`config.mk`:
```
export PLATFORM = ihp-sg13g2
export DESIGN_NAME = output_pulse_driver_flat
export DESIGN_NICKNAME = d
export VERILOG_FILES = /design/src/rtl/output_pulse_driver_pkg.sv /design/src/rtl/output_pulse_driver_if.sv /design/src/rtl/output_pulse_driver_rise_detect.sv /design/src/rtl/output_pulse_driver.sv /design/src/flat_wrapper.sv
export SDC_FILE = /design/constraint.sdc
export NUM_CORES = 1
export LEC_CHECK = 0
export BUFFER_PORTS_ARGS = -buffer_cell sg13g2_buf_2
export CORE_AREA = 20 20 83 86
export DETAILED_ROUTE_END_ITERATION = 10
export DIE_AREA = 0 0 103 106
export GPL_TIMING_DRIVEN = 1
export HOLD_SLACK_MARGIN = 0.15
export PLACE_DENSITY_LB_ADDON = 0.15
export SLEW_MARGIN = 20
export SYNTH_ARGS = -nofsm -noshare
export SYNTH_HDL_FRONTEND = slang
export SYNTH_HIERARCHICAL = 1
export SYNTH_SLANG_ARGS = --single-unit
```
`constraint.sdc`:
```
create_clock -name clk -period 0.9 [get_ports clk]
set_input_delay 0.045 -clock clk [delete_from_list [all_inputs] [get_ports clk]]
set_output_delay 0.045 -clock clk [all_outputs]
set_load 0.02 [all_outputs]
```
`src/rtl/output_pulse_driver_pkg.sv`:
```
// ----------------------------------------------------------------------------
// output_pkg
// Shared types and default timing constants for output_pulse_driver.
// The default HOLD/GAP constants are also used by top-level pin assignments
// so every pulsed pin on the board uses the same timing unless overridden.
// ----------------------------------------------------------------------------
package output_pkg;

    typedef enum logic [1:0] {
        IDLE   = 2'd0,
        ACTIVE = 2'd1,
        GAP    = 2'd2
    } pulse_state_t;

    localparam int DEFAULT_HOLD_CYCLES = 4;
    localparam int DEFAULT_GAP_CYCLES  = 2;

    // Larger of two ints; used to size the shared hold/gap counter.
    function automatic int max_int(input int a, input int b);
        return (a > b) ? a : b;
    endfunction

endpackage

```
`src/rtl/output_pulse_driver_if.sv`:
```
// ----------------------------------------------------------------------------
// output_pulse_driver_if
// Bundles the request/pin/status signals of one pulsed output.
//   in      : request level from core logic (0->1 = one request)
//   out     : registered pin drive
//   busy    : driver is not idle
//   dropped : sticky, a request was lost
// master : core-logic side (drives in, observes the rest)
// slave  : the pulse driver itself
// ----------------------------------------------------------------------------
interface output_pulse_driver_if;
    logic in;
    logic out;
    logic busy;
    logic dropped;

    modport master (output in, input out, input busy, input dropped);
    modport slave  (input in, output out, output busy, output dropped);
endinterface

```
`src/rtl/output_pulse_driver_rise_detect.sv`:
```
// ----------------------------------------------------------------------------
// rise_detect
// Turns a synchronous level into a one-cycle request on each 0->1 transition.
// prev resets to 1 so a level already high when reset releases is ignored.
// Ports:
//   clk   : system clock
//   reset : asynchronous, active-low reset
//   level : synchronous request level
//   trig  : combinational, level & ~prev
// ----------------------------------------------------------------------------
module rise_detect (
    input  logic clk,
    input  logic reset,
    input  logic level,
    output logic trig
);

    logic prev_q;

    always_ff @(posedge clk or negedge reset) begin
        if (!reset) begin
            prev_q <= 1'b1;
        end else begin
            prev_q <= level;
        end
    end

    assign trig = level & ~prev_q;

endmodule

```
`src/rtl/output_pulse_driver.sv`:
```
// ----------------------------------------------------------------------------
// output_pulse_driver
// Registered output stage for one pin. Each rising edge of bus.in becomes a
// pulse of exactly HOLD_CYCLES cycles followed by at least GAP_CYCLES inactive
// cycles. One request arriving during a pulse/gap is queued; a further one is
// lost and flagged on the sticky dropped output.
//
// Ports:
//   clk   : system clock
//   reset : asynchronous, active-low reset
//   bus   : output_pulse_driver_if.slave (in, out, busy, dropped)
//
// Build option: define OUTPUT_ACTIVE_LOW_EN for active-low pads (out idles 1,
// pulses 0). The inversion sits at the flop D input, so out is always a
// direct flop output.
//
// state  | meaning
// -------+------------------------------------------------------------
// IDLE   | no pulse, waiting for a request
// ACTIVE | out at active level, counting HOLD_CYCLES
// GAP    | out inactive, enforcing GAP_CYCLES before the next pulse
// ----------------------------------------------------------------------------
module output_pulse_driver
    import output_pkg::*;
#(
    parameter int HOLD_CYCLES = DEFAULT_HOLD_CYCLES,
    parameter int GAP_CYCLES  = DEFAULT_GAP_CYCLES,
    parameter int CNT_W       = $clog2(max_int(HOLD_CYCLES, GAP_CYCLES) + 1)
) (
    input  logic                  clk,
    input  logic                  reset,
    output_pulse_driver_if.slave  bus
);

    if (HOLD_CYCLES < 1) begin : g_bad_hold
        $error("output_pulse_driver: HOLD_CYCLES must be >= 1");
    end
    if (GAP_CYCLES < 0) begin : g_bad_gap
        $error("output_pulse_driver: GAP_CYCLES must be >= 0");
    end

`ifdef OUTPUT_ACTIVE_LOW_EN
    localparam logic ACT_LVL = 1'b0;
`else
    localparam logic ACT_LVL = 1'b1;
`endif

    localparam logic [CNT_W-1:0] HOLD_LOAD = CNT_W'(HOLD_CYCLES - 1);
    localparam logic [CNT_W-1:0] GAP_LOAD  =
        (GAP_CYCLES > 0) ? CNT_W'(GAP_CYCLES - 1) : '0;

    pulse_state_t     state_q, state_d;
    logic [CNT_W-1:0] cnt_q, cnt_d;
    logic             pending_q, pending_d;
    logic             dropped_q, dropped_d;
    logic             out_q;
    logic             active_d;
    logic             queue_trig;
    logic             trig;

    rise_detect u_rise_detect (
        .clk   (clk),
        .reset (reset),
        .level (bus.in),
        .trig  (trig)
    );

    always_ff @(posedge clk or negedge reset) begin
        if (!reset) begin
            state_q   <= IDLE;
            cnt_q     <= '0;
            pending_q <= 1'b0;
            dropped_q <= 1'b0;
            out_q     <= ~ACT_LVL;
        end else begin
            state_q   <= state_d;
            cnt_q     <= cnt_d;
            pending_q <= pending_d;
            dropped_q <= dropped_d;
            out_q     <= active_d ? ACT_LVL : ~ACT_LVL;
        end
    end

    always_comb begin
        state_d    = state_q;
        cnt_d      = cnt_q;
        pending_d  = pending_q;
        dropped_d  = dropped_q;
        active_d   = 1'b0;
        queue_trig = 1'b0;

        case (state_q)
            IDLE: begin
                if (trig) begin
                    state_d  = ACTIVE;
                    cnt_d    = HOLD_LOAD;
                    active_d = 1'b1;
                end
            end

            ACTIVE: begin
                active_d = 1'b1;
                if (cnt_q != '0) begin
                    cnt_d      = cnt_q - CNT_W'(1);
                    queue_trig = 1'b1;
                end else if (GAP_CYCLES > 0) begin
                    state_d    = GAP;
                    cnt_d      = GAP_LOAD;
                    active_d   = 1'b0;
                    queue_trig = 1'b1;
                end else if (pending_q || trig) begin
                    // Zero-gap restart: the queued request is served first,
                    // a coincident trig takes its place in the queue.
                    cnt_d     = HOLD_LOAD;
                    pending_d = pending_q & trig;
                end else begin
                    state_d  = IDLE;
                    active_d = 1'b0;
                end
            end

            GAP: begin
                if (cnt_q != '0) begin
                    cnt_d      = cnt_q - CNT_W'(1);
                    queue_trig = 1'b1;
                end else if (pending_q || trig) begin
                    state_d   = ACTIVE;
                    cnt_d     = HOLD_LOAD;
                    active_d  = 1'b1;
                    pending_d = pending_q & trig;
                end else begin
                    state_d = IDLE;
                end
            end

            default: begin
                state_d   = IDLE;
                cnt_d     = '0;
                pending_d = 1'b0;
            end
        endcase

        // A request not consumed by a transition on this edge is queued;
        // with the single slot already full it is lost.
        if (queue_trig && trig) begin
            if (pending_q) begin
                dropped_d = 1'b1;
            end else begin
                pending_d = 1'b1;
            end
        end
    end

    assign bus.out     = out_q;
    assign bus.busy    = (state_q != IDLE);
    assign bus.dropped = dropped_q;

endmodule

```
`src/flat_wrapper.sv`:
```
// flat-port wrapper written by rule: the top's interface ports become plain ports
module output_pulse_driver_flat import output_pkg::*;
#(
    parameter int HOLD_CYCLES = DEFAULT_HOLD_CYCLES,
    parameter int GAP_CYCLES  = DEFAULT_GAP_CYCLES,
    parameter int CNT_W       = $clog2(max_int(HOLD_CYCLES, GAP_CYCLES) + 1)
)
  (clk, reset, bus_in, bus_out, bus_busy, bus_dropped);
  output_pulse_driver_if bus_i ();
  input  logic clk;
  input  logic reset;
  input wire logic [$bits(bus_i.in)-1:0] bus_in;
  output wire logic [$bits(bus_i.out)-1:0] bus_out;
  output wire logic [$bits(bus_i.busy)-1:0] bus_busy;
  output wire logic [$bits(bus_i.dropped)-1:0] bus_dropped;
  assign bus_i.in = bus_in;
  assign bus_out = bus_i.out;
  assign bus_busy = bus_i.busy;
  assign bus_dropped = bus_i.dropped;
  output_pulse_driver #(.HOLD_CYCLES(HOLD_CYCLES), .GAP_CYCLES(GAP_CYCLES), .CNT_W(CNT_W)) u_core (.clk(clk), .reset(reset), .bus(bus_i));
endmodule
```
Word-level counts from Yosys, hierarchy flattened
Index checks and enable logic that the tools add are counted.
{"block": "totals", "regBits": 9, "inputBits": 3, "output_inout_bits": 3, "wordCells": 47}
{"block": "op_classes", "add_sub_neg": 1, "eq_ne": 6, "mux": 22, "bitwise": 3, "reduce_logical": 9}
{"op": "2-to-1 mux 3 bit", "count": 4}
{"op": "2-to-1 mux 1 bit", "count": 10}
{"op": "one-hot mux 3 bit (3 select lines)", "count": 1}
{"op": "2-to-1 mux 2 bit", "count": 3}
{"op": "one-hot mux 2 bit (3 select lines)", "count": 1}
{"op": "!= test 2 bit (second input constant)", "count": 2}
{"op": "one-hot mux 1 bit (2 select lines)", "count": 2}
{"op": "AND reduction 2 bit", "count": 2}
{"op": "!= test 3 x 1 -> 1 bit (second input constant)", "count": 1}
{"op": "one-hot mux 1 bit (3 select lines)", "count": 1}
{"op": "AND reduction 3 bit", "count": 1}
{"op": "nonzero test 3 bit", "count": 1}
{"op": "subtractor 3 x 1 -> 3 bit (second input constant)", "count": 1}
{"op": "AND 1 bit", "count": 2}
{"op": "== test 2 x 1 -> 1 bit (second input constant)", "count": 1}
{"op": "== test 2 bit (second input constant)", "count": 1}
{"op": "logical NOT 2 bit", "count": 1}
{"op": "!= test 2 x 1 -> 1 bit (second input constant)", "count": 1}
{"op": "nonzero test 2 bit", "count": 1}
{"op": "OR reduction 2 bit", "count": 1}
{"op": "logical AND 1 bit", "count": 1}
{"op": "logical OR 1 bit", "count": 1}
{"op": "NOT 1 bit", "count": 1}

Logic depth before layout (Yosys ltp)
{"block": "depth", "depth_word": 8, "mapped_depth": 4, "ltp_nobuf": 4}

Hierarchy
Netlist, hierarchy kept.
{"module": "output_pulse_driver", "instances": 1, "cells_each": 48, "area_each_um2": 776.5, "seq_area_each_um2": 391.9}
{"module": "rise_detect", "instances": 1, "cells_each": 3, "area_each_um2": 63.5, "seq_area_each_um2": 49.0}

Worst setup path after synthesis
OpenSTA, ideal clock, no wires.
{"block": "synth_path", "path_type": "flip-flop to flip-flop", "startpoint": "register u_core.cnt_q[0]", "endpoint": "register u_core.cnt_q[1]", "setup_time_ps": 129, "arrival_time_ps": 592, "t_required_ps": 771, "slack_ps": 180, "stages_incl_launch_ff": 4, "path_buffers": 0, "synth_period_minus_slack_ps": 720, "path_cell_list": "dfrbpq_1 -> or3_2 -> o21ai_1 -> a22oi_1"}
{"block": "synth_via", "elab_chain_len": 3, "elab_cells_between_ends": 7, "cone_classes": "add/sub (1); eq/ne (1); mux (3); reduce/logical (2)"}
{"element": "start: declaration", "line_no": "output_pulse_driver.sv:53", "text": "logic [CNT_W-1:0] cnt_q, cnt_d;"}
{"element": "start signal: assignment", "line_no": "output_pulse_driver.sv:77", "text": "cnt_q <= cnt_d;"}
{"element": "subtractor 3 x 1 -> 3 bit or nonzero test 3 bit (tied branches)"}
{"element": "2-to-1 mux 3 bit (tied with other cells)", "line_no": "output_pulse_driver.sv:123", "text": "if (cnt_q != '0) begin"}
{"element": "one-hot mux 3 bit (3 select lines) or AND reduction 2 bit (tied branches)"}
Several ways; a longest one is shown, not always the timed one.
A chain may end at the register's enable or synchronous reset.

Worst setup path after layout
{"block": "layout_path", "startpoint": "register u_core.cnt_q[1]", "endpoint": "register u_core.cnt_q[1]"}
Same word-level chain as after synthesis.

==> summary.txt <==
fin crit share: 93.3%
Die Wd: 103 microns
crit path max-delay cell type: dfrbpq_1
critical path startpoint category: flop
Routed Antenna Nets: 0
Buf/Inv on CP: 0
Clock Skew: 0.00180 ns
endpoint type of the worst setup path: flop
Synth area leaders: dfrbpq_1 (52%), o21ai_1 (6.5%), a21oi_1 (4.3%)
final max-slew violation count: 0
worst-path fanout max: 6
dpl ws: 0.0847 ns
#FFs+latches synth: 9
Slew HR: 88.9%
largest area contributor in the netlist: dfrbpq_1
die height: 106 microns
nets: 69
hold path start: u_core/bus.dropped$_DFFE_PN0P_
GP Congestion: 0.468
Core ar.: 0.00377 sq mm
layout cell share with drive strength beyond 1: 18.5%
CTS buffer count: 3
Largest stage delay, worst path: 0.24 ns
vias in the first global route: 415
initial core utilization: 22.3%
# setup viols final: 0
post-synth top area share: 52.5%
DP HPWL: 1120 microns
DIE AREA: 0.0109 sq mm
largest net degree at the start of global routing: 9
peak supply drop: 3230 uV
Rows: 16
synth unique cells: 19
I/O pin total: 6
inserted tap cell count: 0
Mapped Cells: 51
mapped cell area: 840 sq um
Max Freq: 1190 MHz
H-tree depth: 1
Final min period: 0.840 ns
Hold Vio Cnt, Final: 0
Setup TNS: 0 ns
multiplexer area fraction after synthesis: 2.16%
Hold Path Class: flop to flop
Area Growth Syn to Fin: 16.0%
worst-path cell chain: or3_2 -> o21ai_1 -> a22oi_1
RSZ-0062 raised after global routing: no
r2r startpoint: u_core/cnt_q[1]$_DFFE_PN0P_
remaining global-route overflow: 0
setup bufs post-CTS: 0
synthesized area per cell: 16.5 sq um
CP Data Arrival Time: 0.88 ns
simple-gate portion of the synthesized area: 25.1%
max-fanout violation count: 0
WL final: 1630 microns
Top Family by Delay on Critical Path: compound AO/OA/AOI/OAI gates
clk buf depth: 2
drt wl/cell: 25.0 microns
Worst Setup SP: u_core/cnt_q[1]$_DFFE_PN0P_
LEAKAGE: 177 nW
post-synthesis sequential area ratio: 52.5%
Critical Path RT: 0.94 ns
crit path kind: flop to flop
DR vias: 407
most common library cells after synthesis: dfrbpq_1 (9), o21ai_1 (6), a21oi_1 (4), nand2_1 (4)
Avg Vias per Cell: 6.26
most used standard cell by instance count after synthesis: dfrbpq_1
First-pass DRT Iterations: 4
synthesized net count: 54
worst skew pair latency: 0.16 ns
Starting DRT DRC Count: 46
ys flop type: dfrbpq_1
clock sinks: 9
Reg clk slew, reported paths: 0.06 ns
final worst slack: 0.0601 ns
Compound-Gate Fraction of Synth Area: 16.8%
global-route wire length before repair: 2550 microns
All-Layer GR Usage: 2.23%
number of port buffers: 5
CTS tree: built
main combinational cell family by area after synthesis: simple AND/OR/NAND/NOR gates
Power, Total: 1.45 mW
root buffer cell: buf_2
DRC Markers: 0
status: complete, no violations
synth warn: 5
number of max-cap violations: 0
worst-margin pin slew: 0.279 ns
antenna violations before repair: 0
PwrDens: 1480 mW/mm^2
xor/xnor share of the synthesized area: 0%
ant diodes: 0
## flip-flops by register name, summed over array words and instances (netlist names)
signal                       count
u_core/bus.dropped               1
u_core/bus.out                   1
u_core/cnt_q                     3
u_core/pending_q                 1
u_core/state_q                   2
u_core/u_rise_detect/prev_q      1
## layer usage
layer | global-route usage (%) | wire length (microns)
Metal2 | 6.16 | 935
Metal5 | 0 | 0
Metal3 | 3.23 | 679
Metal4 | 0 | 12
## repair_timing
action,CTS,global route
endpoints found under the hold margin,5,0
gates resized for setup,0,2
hold buffers,2,0
setup endpoints to repair,0,3
## cell usage in the layout, fill, tap and decap left out, types with 3 or more instances in the layout
cell type  count
a21oi_1        4
buf_1          4
buf_2          9
dfrbpq_1       8
inv_1          3
nand2_1        4
nor2b_1        3
nor3_1         3
o21ai_1        6
## stage by stage
stage / instance area (sq um) / std cells / util [%] / hold slack (ns)
finish: 974 / 65 / 25.8 / 0.293
global route: 974 / 65 / 25.8 / 0.329
CTS: 971 / 65 / 25.7 / 0.291
detailed placement: 905 / 59 / 24.0 / 0.165
global placement: 905 / 59 / 24.0 / 0.163
floorplan: 840 / 51 / - / 0.0958
## logic make-up after synthesis
logic type | count (synthesis)
AND/OR/NAND/NOR | 23
flip-flops | 9
multiplexers | 1
buffers and inverters | 4
AO/OA/AOI/OAI | 14
## cell type report
class	count	area (sq um)
Clock buffer	3	27.2
Clock inverter	1	5.44
Fill cell	271	2800
Inverter	2	10.9
Multi-Input combinational cell	38	372
Sequential cell	9	443
Timing Repair Buffer	12	116
## worst paths after layout
path	to	slack [ns]	depth (start not counted)
worst max-delay path	u_core/cnt_q[1]$_DFFE_PN0P_	0.06	3
worst min-delay path	u_core/bus.dropped$_DFFE_PN0P_	0.29	2
worst max register to register	u_core/cnt_q[1]$_DFFE_PN0P_	0.06	3
worst min register to register	u_core/bus.dropped$_DFFE_PN0P_	0.29	2
max in group asynchronous	u_core/state_q[0]$_DFFE_PN0P_	0.23	3
min in group asynchronous	u_core/cnt_q[0]$_DFFE_PN0P_	0.45	2
## tightest hold or removal path: stages, from the launching register on
cell and delay [ns]:
dfrbpq_1 0.19, inv_1 0.03, o21ai_1 0.04
## power by group
part,switching (mW),internal (mW)
sequential,0.106,0.718
clock,0.0941,0.0697
combinational,0.238,0.221
(Power assumes the default switching activity.)
